<file path="config.mk">
export PLATFORM = ihp-sg13g2
export DESIGN_NAME = wb_stage_flat
export DESIGN_NICKNAME = d
export VERILOG_FILES = /design/src/rtl/wb_stage_if.sv /design/src/rtl/wb_stage.sv /design/src/flat_wrapper.sv
export SDC_FILE = /design/constraint.sdc
export NUM_CORES = 2
export LEC_CHECK = 0
export CAP_MARGIN = 20
export CELL_PAD_IN_SITES_DETAIL_PLACEMENT = 1
export CELL_PAD_IN_SITES_GLOBAL_PLACEMENT = 1
export CORE_ASPECT_RATIO = 0.8
export CORE_MARGIN = 20
export CORE_UTILIZATION = 33
export CTS_CLUSTER_DIAMETER = 150
export CTS_CLUSTER_SIZE = 5
export DETAILED_ROUTE_END_ITERATION = 7
export DONT_BUFFER_PORTS = 1
export GPL_TIMING_DRIVEN = 0
export HOLD_SLACK_MARGIN = 0.05
export PLACE_DENSITY_LB_ADDON = 0.05
export SLEW_MARGIN = 20
export SYNTH_ARGS = -nofsm -noshare
export SYNTH_HDL_FRONTEND = slang
export SYNTH_SLANG_ARGS = --single-unit
</file>
<file path="constraint.sdc">
create_clock -name clk -period 3.1 [get_ports clk]
set_input_delay 0.155 -clock clk [delete_from_list [all_inputs] [get_ports clk]]
set_output_delay 0.155 -clock clk [all_outputs]
set_load 0.02 [all_outputs]
</file>
<file path="src/rtl/wb_stage_if.sv">
// ----------------------------------------------------------------------------
// wb_stage_if
// Handshake bundle between the execute stage (master) and the writeback
// stage (slave).
//   in_valid    execute -> wb   op present on wb_* this cycle
//   wb_result   execute -> wb   ALU result / load address
//   wb_alu2reg  execute -> wb   op writes wb_result to rd
//   wb_mem2reg  execute -> wb   op is a load
//   wb_dst_sel  execute -> wb   rd index
//   wb_raddr    execute -> wb   load byte offset
//   wb_aluop    execute -> wb   load funct3
//   stall       wb -> execute   hold outputs, in_valid not captured
// ----------------------------------------------------------------------------
interface wb_stage_if;
    logic        in_valid;
    logic [31:0] wb_result;
    logic        wb_alu2reg;
    logic        wb_mem2reg;
    logic [4:0]  wb_dst_sel;
    logic [1:0]  wb_raddr;
    logic [2:0]  wb_aluop;
    logic        stall;

    modport master (
        output in_valid, wb_result, wb_alu2reg, wb_mem2reg,
               wb_dst_sel, wb_raddr, wb_aluop,
        input  stall
    );

    modport slave (
        input  in_valid, wb_result, wb_alu2reg, wb_mem2reg,
               wb_dst_sel, wb_raddr, wb_aluop,
        output stall
    );
endinterface

</file>
<file path="src/rtl/wb_stage.sv">
// ----------------------------------------------------------------------------
// wb_stage
// Writeback stage of the three-stage RV32I pipeline. Captures one op per
// cycle from execute, waits on dmem read data for loads, aligns and
// sign/zero-extends load data and writes the 32x32 register file. Serves
// the two decode read ports with a same-cycle write-through bypass.
//
// Ports
//   clk, resetb            clock, asynchronous active-low reset
//   bus (slave)            execute handshake bundle (in_valid, wb_*, stall)
//   dmem_rdata/rvalid      data memory read word and its valid
//   rs1_sel/rs2_sel        decode read port indices
//   rs1_data/rs2_data      decode read port data (combinational)
//   rd_we/rd_sel/rd_data   register write happening this cycle
//   load_fault             one-cycle pulse on misaligned/illegal load or timeout
//   rdcycle/rdinstret      performance counters
//
// Optional feature: define WB_PERF_COUNTERS_EN to build rdcycle/rdinstret;
// otherwise both read 0.
// ----------------------------------------------------------------------------
module wb_stage #(
    parameter int MEM_TIMEOUT = 16,
    parameter int XLEN        = 32
) (
    input  logic            clk,
    input  logic            resetb,
    wb_stage_if.slave       bus,
    input  logic [XLEN-1:0] dmem_rdata,
    input  logic            dmem_rvalid,
    input  logic [4:0]      rs1_sel,
    input  logic [4:0]      rs2_sel,
    output logic [XLEN-1:0] rs1_data,
    output logic [XLEN-1:0] rs2_data,
    output logic            rd_we,
    output logic [4:0]      rd_sel,
    output logic [XLEN-1:0] rd_data,
    output logic            load_fault,
    output logic [63:0]     rdcycle,
    output logic [63:0]     rdinstret
);

    localparam int CW = $clog2(MEM_TIMEOUT + 1);

    typedef enum logic [0:0] {
        IDLE     = 1'b0,
        WAIT_MEM = 1'b1
    } state_t;

    // Funct3 / offset combinations that cannot be serviced as a load.
    function automatic logic load_bad(input logic [2:0] f3, input logic [1:0] off);
        logic bad;
        case (f3)
            3'b000, 3'b100: bad = 1'b0;
            3'b001, 3'b101: bad = off[0];
            3'b010:         bad = (off != 2'b00);
            default:        bad = 1'b1;
        endcase
        return bad;
    endfunction

    // Select the addressed byte/half of the read word and extend it.
    function automatic logic [31:0] load_extend(input logic [31:0] rdata,
                                                input logic [1:0]  off,
                                                input logic [2:0]  f3);
        logic [31:0] shifted;
        logic [7:0]  b;
        logic [15:0] h;
        logic [31:0] res;
        shifted = rdata >> {off, 3'b000};
        b       = shifted[7:0];
        h       = off[1] ? rdata[31:16] : rdata[15:0];
        case (f3)
            3'b000:  res = {{24{b[7]}}, b};
            3'b001:  res = {{16{h[15]}}, h};
            3'b010:  res = rdata;
            3'b100:  res = {24'h000000, b};
            3'b101:  res = {16'h0000, h};
            default: res = 32'h0000_0000;
        endcase
        return res;
    endfunction

    state_t            state_r, state_next_s;
    logic [CW-1:0]     cnt_r;
    logic              valid_r;
    logic [XLEN-1:0]   result_r;
    logic              alu2reg_r;
    logic              mem2reg_r;
    logic [4:0]        dst_r;
    logic [1:0]        raddr_r;
    logic [2:0]        aluop_r;
    logic [XLEN-1:0]   regs_r [0:31];

    logic              bad_s;
    logic              timeout_s;
    logic              write_s;
    logic              fault_s;
    logic              stall_s;
    logic [XLEN-1:0]   ext_s;

    assign bad_s     = load_bad(aluop_r, raddr_r);
    assign timeout_s = (cnt_r == CW'(MEM_TIMEOUT - 1));
    assign ext_s     = load_extend(dmem_rdata, raddr_r, aluop_r);
    assign bus.stall = stall_s;

    // FSM state register and WAIT_MEM cycle counter.
    always_ff @(posedge clk or negedge resetb) begin
        if (!resetb) begin
            state_r <= IDLE;
            cnt_r   <= '0;
        end else begin
            state_r <= state_next_s;
            if ((state_r == WAIT_MEM) && (state_next_s == WAIT_MEM)) begin
                cnt_r <= cnt_r + {{(CW-1){1'b0}}, 1'b1};
            end else begin
                cnt_r <= '0;
            end
        end
    end

    // FSM next-state logic.
    always_comb begin
        state_next_s = state_r;
        case (state_r)
            IDLE: begin
                if (valid_r && mem2reg_r && !bad_s && !dmem_rvalid) begin
                    state_next_s = WAIT_MEM;
                end else begin
                    state_next_s = IDLE;
                end
            end
            WAIT_MEM: begin
                if (dmem_rvalid || timeout_s) begin
                    state_next_s = IDLE;
                end else begin
                    state_next_s = WAIT_MEM;
                end
            end
            default: state_next_s = IDLE;
        endcase
    end

    // FSM outputs: write/fault/stall decisions for the op held in the stage.
    // mem2reg takes priority over alu2reg when both are set.
    always_comb begin
        write_s = 1'b0;
        fault_s = 1'b0;
        stall_s = 1'b0;
        case (state_r)
            IDLE: begin
                if (valid_r && mem2reg_r) begin
                    if (bad_s) begin
                        fault_s = 1'b1;
                    end else if (dmem_rvalid) begin
                        write_s = 1'b1;
                    end else begin
                        stall_s = 1'b1;
                    end
                end else if (valid_r) begin
                    write_s = alu2reg_r;
                end else begin
                    write_s = 1'b0;
                end
            end
            WAIT_MEM: begin
                if (dmem_rvalid) begin
                    write_s = 1'b1;
                end else if (timeout_s) begin
                    fault_s = 1'b1;
                end else begin
                    stall_s = 1'b1;
                end
            end
            default: begin
                write_s = 1'b0;
            end
        endcase
    end

    // Write port; x0 is never written.
    always_comb begin
        rd_we      = write_s && (dst_r != 5'd0);
        load_fault = fault_s;
        if (rd_we) begin
            rd_sel  = dst_r;
            rd_data = mem2reg_r ? ext_s : result_r;
        end else begin
            rd_sel  = 5'd0;
            rd_data = '0;
        end
    end

    // Stage capture register; holds its contents while stalled.
    always_ff @(posedge clk or negedge resetb) begin
        if (!resetb) begin
            valid_r   <= 1'b0;
            result_r  <= '0;
            alu2reg_r <= 1'b0;
            mem2reg_r <= 1'b0;
            dst_r     <= 5'd0;
            raddr_r   <= 2'd0;
            aluop_r   <= 3'd0;
        end else if (!stall_s) begin
            valid_r <= bus.in_valid;
            if (bus.in_valid) begin
                result_r  <= bus.wb_result;
                alu2reg_r <= bus.wb_alu2reg;
                mem2reg_r <= bus.wb_mem2reg;
                dst_r     <= bus.wb_dst_sel;
                raddr_r   <= bus.wb_raddr;
                aluop_r   <= bus.wb_aluop;
            end
        end
    end

    // Register file.
    always_ff @(posedge clk or negedge resetb) begin
        if (!resetb) begin
            for (int i = 0; i < 32; i++) begin
                regs_r[i] <= '0;
            end
        end else if (rd_we) begin
            regs_r[rd_sel] <= rd_data;
        end
    end

    // Decode read ports with same-cycle bypass of the write in progress.
    always_comb begin
        if (rs1_sel == 5'd0) begin
            rs1_data = '0;
        end else if (rd_we && (rd_sel == rs1_sel)) begin
            rs1_data = rd_data;
        end else begin
            rs1_data = regs_r[rs1_sel];
        end
        if (rs2_sel == 5'd0) begin
            rs2_data = '0;
        end else if (rd_we && (rd_sel == rs2_sel)) begin
            rs2_data = rd_data;
        end else begin
            rs2_data = regs_r[rs2_sel];
        end
    end

`ifdef WB_PERF_COUNTERS_EN
    logic [63:0] rdcycle_r;
    logic [63:0] rdinstret_r;
    logic        retire_s;

    // An op leaves the stage whenever it is present and not stalled.
    assign retire_s  = !stall_s && (valid_r || (state_r == WAIT_MEM));
    assign rdcycle   = rdcycle_r;
    assign rdinstret = rdinstret_r;

    // Cycle and retired-op counters.
    always_ff @(posedge clk or negedge resetb) begin
        if (!resetb) begin
            rdcycle_r   <= 64'd0;
            rdinstret_r <= 64'd0;
        end else begin
            rdcycle_r <= rdcycle_r + 64'd1;
            if (retire_s) begin
                rdinstret_r <= rdinstret_r + 64'd1;
            end
        end
    end
`else
    assign rdcycle   = 64'd0;
    assign rdinstret = 64'd0;
`endif

endmodule

</file>
<file path="src/flat_wrapper.sv">
// flat-port wrapper written by rule: the top's interface ports become plain ports
module wb_stage_flat 
#(
    parameter int MEM_TIMEOUT = 16,
    parameter int XLEN        = 32
)
  (clk, resetb, dmem_rdata, dmem_rvalid, rs1_sel, rs2_sel, rs1_data, rs2_data, rd_we, rd_sel, rd_data, load_fault, rdcycle, rdinstret, bus_in_valid, bus_wb_result, bus_wb_alu2reg, bus_wb_mem2reg, bus_wb_dst_sel, bus_wb_raddr, bus_wb_aluop, bus_stall);
  wb_stage_if bus_i ();
  input  logic clk;
  input  logic resetb;
  input  logic [XLEN-1:0] dmem_rdata;
  input  logic dmem_rvalid;
  input  logic [4:0] rs1_sel;
  input  logic [4:0] rs2_sel;
  output logic [XLEN-1:0] rs1_data;
  output logic [XLEN-1:0] rs2_data;
  output logic rd_we;
  output logic [4:0] rd_sel;
  output logic [XLEN-1:0] rd_data;
  output logic load_fault;
  output logic [63:0] rdcycle;
  output logic [63:0] rdinstret;
  input wire logic [$bits(bus_i.in_valid)-1:0] bus_in_valid;
  input wire logic [$bits(bus_i.wb_result)-1:0] bus_wb_result;
  input wire logic [$bits(bus_i.wb_alu2reg)-1:0] bus_wb_alu2reg;
  input wire logic [$bits(bus_i.wb_mem2reg)-1:0] bus_wb_mem2reg;
  input wire logic [$bits(bus_i.wb_dst_sel)-1:0] bus_wb_dst_sel;
  input wire logic [$bits(bus_i.wb_raddr)-1:0] bus_wb_raddr;
  input wire logic [$bits(bus_i.wb_aluop)-1:0] bus_wb_aluop;
  output wire logic [$bits(bus_i.stall)-1:0] bus_stall;
  assign bus_i.in_valid = bus_in_valid;
  assign bus_i.wb_result = bus_wb_result;
  assign bus_i.wb_alu2reg = bus_wb_alu2reg;
  assign bus_i.wb_mem2reg = bus_wb_mem2reg;
  assign bus_i.wb_dst_sel = bus_wb_dst_sel;
  assign bus_i.wb_raddr = bus_wb_raddr;
  assign bus_i.wb_aluop = bus_wb_aluop;
  assign bus_stall = bus_i.stall;
  wb_stage #(.MEM_TIMEOUT(MEM_TIMEOUT), .XLEN(XLEN)) u_core (.clk(clk), .resetb(resetb), .bus(bus_i), .dmem_rdata(dmem_rdata), .dmem_rvalid(dmem_rvalid), .rs1_sel(rs1_sel), .rs2_sel(rs2_sel), .rs1_data(rs1_data), .rs2_data(rs2_data), .rd_we(rd_we), .rd_sel(rd_sel), .rd_data(rd_data), .load_fault(load_fault), .rdcycle(rdcycle), .rdinstret(rdinstret));
endmodule
</file>
==> impl_metrics.py <==
metrics = {
    "placement": {
        "portBuffers": 0,
        "place_congestion": 0.529,
        "post-place-ws_ns": -1.53,
        "dp_cells": 5392,
        "place_hpwl_um": 461000,
    },
    "yosys": {
        "synth_area_per_cell_um2": 22.6,
        "synthCells": 4795,
        "yosysTopAreaCell": "dfrbpq_1",
        "synth_area_leaders": "dfrbpq_1, mux2_1, mux4_1",
        "yosys_warnings": 1,
        "seq_area_frac_synth": 0.472,
        "yosys_register_bits": 1043,
        "synthDistinctLibCells": 41,
        "yosys.area.top_type_share": 0.472,
        "syn_area_um2": 108000,
        "ys.flop_type": "dfrbpq_1",
        "synth.most_common_cell": "mux2_1",
        "yosys-top-cells-count": "mux2_1, dfrbpq_1, o21ai_1",
    },
    "final_layout": {
        "fillers": 20400,
        "layout-drive-gt1-share": 0.177,
        "fin_util": 0.398,
        "final_cells": 5931,
        "nets": 5984,
        "areaGrowthSynthToFinish_pct": 19.1,
    },
    "route": {
        "wl_per_cell_um": 101,
        "avgViaCountPerCell": 8.74,
        "route.metal3.wl_um": 297000,
        "wl_metal2_um": 236000,
        "finalWirelength_um": 599000,
        "wl_metal4_um": 49500,
        "drc_errors": 0,
        "antenna_left": 0,
        "drt_iter0_markers": 6048,
        "vias": 51800,
        "dr.pass1.iters": 5,
    },
    "floorplan": {
        "rows": 134,
        "start_util": 0.334,
        "dieArea_um2": 376000,
        "tapCellCount": 0,
        "die_x_um": 680,
        "io_pins": 322,
        "coreArea_um2": 324000,
        "die_h_um": 552,
    },
    "critical_path": {
        "path_buf_inv": 8,
        "cpMostUsedCell": "buf_4",
        "crit_slowest_cell": "nor4_2",
        "path_delay_family": "buffers and inverters",
        "r2r_slack_ns": 0.11,
        "critPathLaunchType": "primary input",
        "critPathCaptureType": "output port",
        "worstPathRequired_ns": 2.94,
        "worstPathMaxFanout": 8,
        "r2r-end": "u_core.regs_r[270]$_DFFE_PN0P_",
        "crit_type": "in -> out",
        "reg2reg_from": "u_core.raddr_r[1]$_DFFE_PN0P_",
        "max_stage_delay_ns": 0.38,
        "cp.arrival_ns": 2.99,
        "r2r_cells": 16,
        "path_cells": "buf_4 -> buf_2 -> buf_4 -> buf_4 -> buf_4 -> buf_4 -> buf_2 -> buf_4 -> a221oi_1 -> nor4_2 -> nor2_2 -> a22oi_1",
    },
    "grt": {
        "grt_usage": 0.196,
        "grt_pass1_wl_um": 716000,
        "overflow": 0,
        "antenna_found_initial": 30,
        "grt_pass1_vias": 49000,
        "grt_max_degree": 353,
    },
    "cts": {
        "clock_latency_ns": 0.46,
        "cts_tree": "built",
        "clkTransAtPathRegs_ns": 0.02,
        "ctsHtreeMaxLevel": 5,
        "root_buffer": "buf_16",
        "cts_buffers": 258,
        "clk_path_buf_depth": 4,
        "cts.sinks": 1043,
    },
    "status": {
        "status": "complete, but fails checks",
        "violations": "hold timing, fanout limit, setup timing",
    },
    "sta": {
        "slew_headroom": 0.596,
        "hold_slack_ns": -0.0909,
        "setup_ws_ns": -0.0491,
        "fin_crit_ns": 3.15,
        "worstMarginPinSlew_ns": 1.01,
        "setup_viol": 8,
        "skew_ns": 0.0140,
        "hold_violations": 47,
        "drv_fanout": 5,
        "fin_crit_sh": 1.02,
        "rsz0062_at_grt": "false",
        "fmax_mhz": 318,
        "slew_viol_final": 0,
    },
    "power_and_ir_drop": {
        "irDropWorstVdd_mv": 6.25,
        "p_leak_nw": 12800,
        "powerDensity_nw_per_um2": 353,
        "total_power_w": 0.0455,
    },
    "worst_hold_path": {
        "min_path_type": "in -> async",
    },
    "flow_run": {
        "drv_cap": 0,
    },
}
==> power by group <==
part	total (W)	switching [W]	internal [W]
sequential	0.0206	0.000658	0.0199
clock	0.0186	0.00582	0.0128
combinational	0.00630	0.00367	0.00263
total	0.0455	0.0101	0.0353
==> registers in the layout (all words and copies together) (netlist names), 2 cells and up <==
signal           cells
u_core.raddr_r       2
u_core.regs_r      992
u_core.dst_r         5
u_core.aluop_r       3
u_core.cnt_r         5
u_core.result_r     32
==> logic make-up after synthesis <==
group,after synthesis,share of synthesized area
AO/OA/AOI/OAI,738,0.0722
XOR/XNOR,13,0.00174
buffers and inverters,726,0.0835
flip-flops,1043,0.472
multiplexers,1414,0.303
other,1,0.0000670
AND/OR/NAND/NOR,860,0.0681
==> cells in the final DEF, fill, tap and decap left out, types with 19 or more instances in the layout <==
cell type / count
a221oi_1: 133
antennanp: 23
buf_1: 625
dfrbpq_1: 1043
inv_1: 24
buf_2: 300
buf_4: 251
buf_8: 153
nor3_1: 41
mux2_1: 1046
nor2_1: 147
a21o_1: 35
mux4_1: 356
a22oi_1: 135
or3_1: 19
and2_1: 27
nor2b_1: 44
or2_1: 20
o21ai_1: 357
tielo: 128
dlygate4sd3_1: 68
nand2_1: 291
a21oi_1: 65
buf_16: 277
nand3_1: 54
nand2b_1: 126
==> worst register-to-register path, stage by stage, from the launching register on <==
cell,delay [ns]
dfrbpq_1,0.16
buf_4,0.09
nor4_2,0.18
o21ai_1,0.10
buf_4,0.10
a21o_1,0.13
buf_8,0.10
buf_16,0.08
buf_8,0.09
buf_16,0.08
buf_8,0.08
a221oi_1,0.53
buf_8,0.26
buf_1,0.31
buf_8,0.18
buf_1,0.24
mux2_1,0.17
==> routing by layer <==
metal	GRT usage	up-vias	share of wire
Metal4	0.0322	444	0.083
Metal2	0.380	27100	0.39
Metal5	0.0179	-	0.028
Metal3	0.356	3360	0.50
Metal1	-	21000	-
==> repair_timing <==
item / CTS / global route
endpoints found under the setup margin: 74 / 59
setup buffers: 12 / 6
pin swaps: 27 / 25
endpoints found under the hold margin: 128 / 0
resized for setup: 251 / 60
hold buffers: 68 / 0
==> area by class of cell <==
| type | instances | area [um^2] | area share |
|---|---|---|---|
| antenna | 23 | 125 | 0.000971 |
| buffer | 688 | 8790 | 0.0682 |
| clock buffer | 273 | 12400 | 0.0961 |
| clock inverter | 1 | 7.26 | 0.0000563 |
| inverter | 37 | 305 | 0.00236 |
| multi-input combinational | 3025 | 48300 | 0.374 |
| sequential | 1043 | 51100 | 0.396 |
| tie | 128 | 929 | 0.00721 |
| timing repair buffer | 713 | 7010 | 0.0544 |
==> how the worst max path moves through the flow <==
| stage | from | end | depth (start not counted) |
|---|---|---|---|
| 6_report | rs1_sel[2] | rs1_data[10] | 12 |
| 5_1_grt | rs2_sel[0] | rs2_data[6] | 14 |
| 4_1_cts | rs1_sel[4] | rs1_data[5] | 9 |
| 3_5_place_dp | rs1_sel[2] | rs1_data[10] | 12 |
| 3_3_place_gp | resetb | u_core.regs_r[495]$_DFFE_PN0P_ | 0 |
| 2_1_floorplan | u_core.mem2reg_r$_DFFE_PN0P_ | rs1_data[11] | 11 |
==> per-stage QoR <==
step | TNS [ns] | area (um^2)
after floorplan | 0 | 109000
after global placement | -563.71 | 109000
after detailed placement | -55.91 | 113000
after CTS | 0 | 127000
after global routing | 0 | 129000
final | -0.190 | 129000
Note: power is estimated with default switching activity, not from simulation.
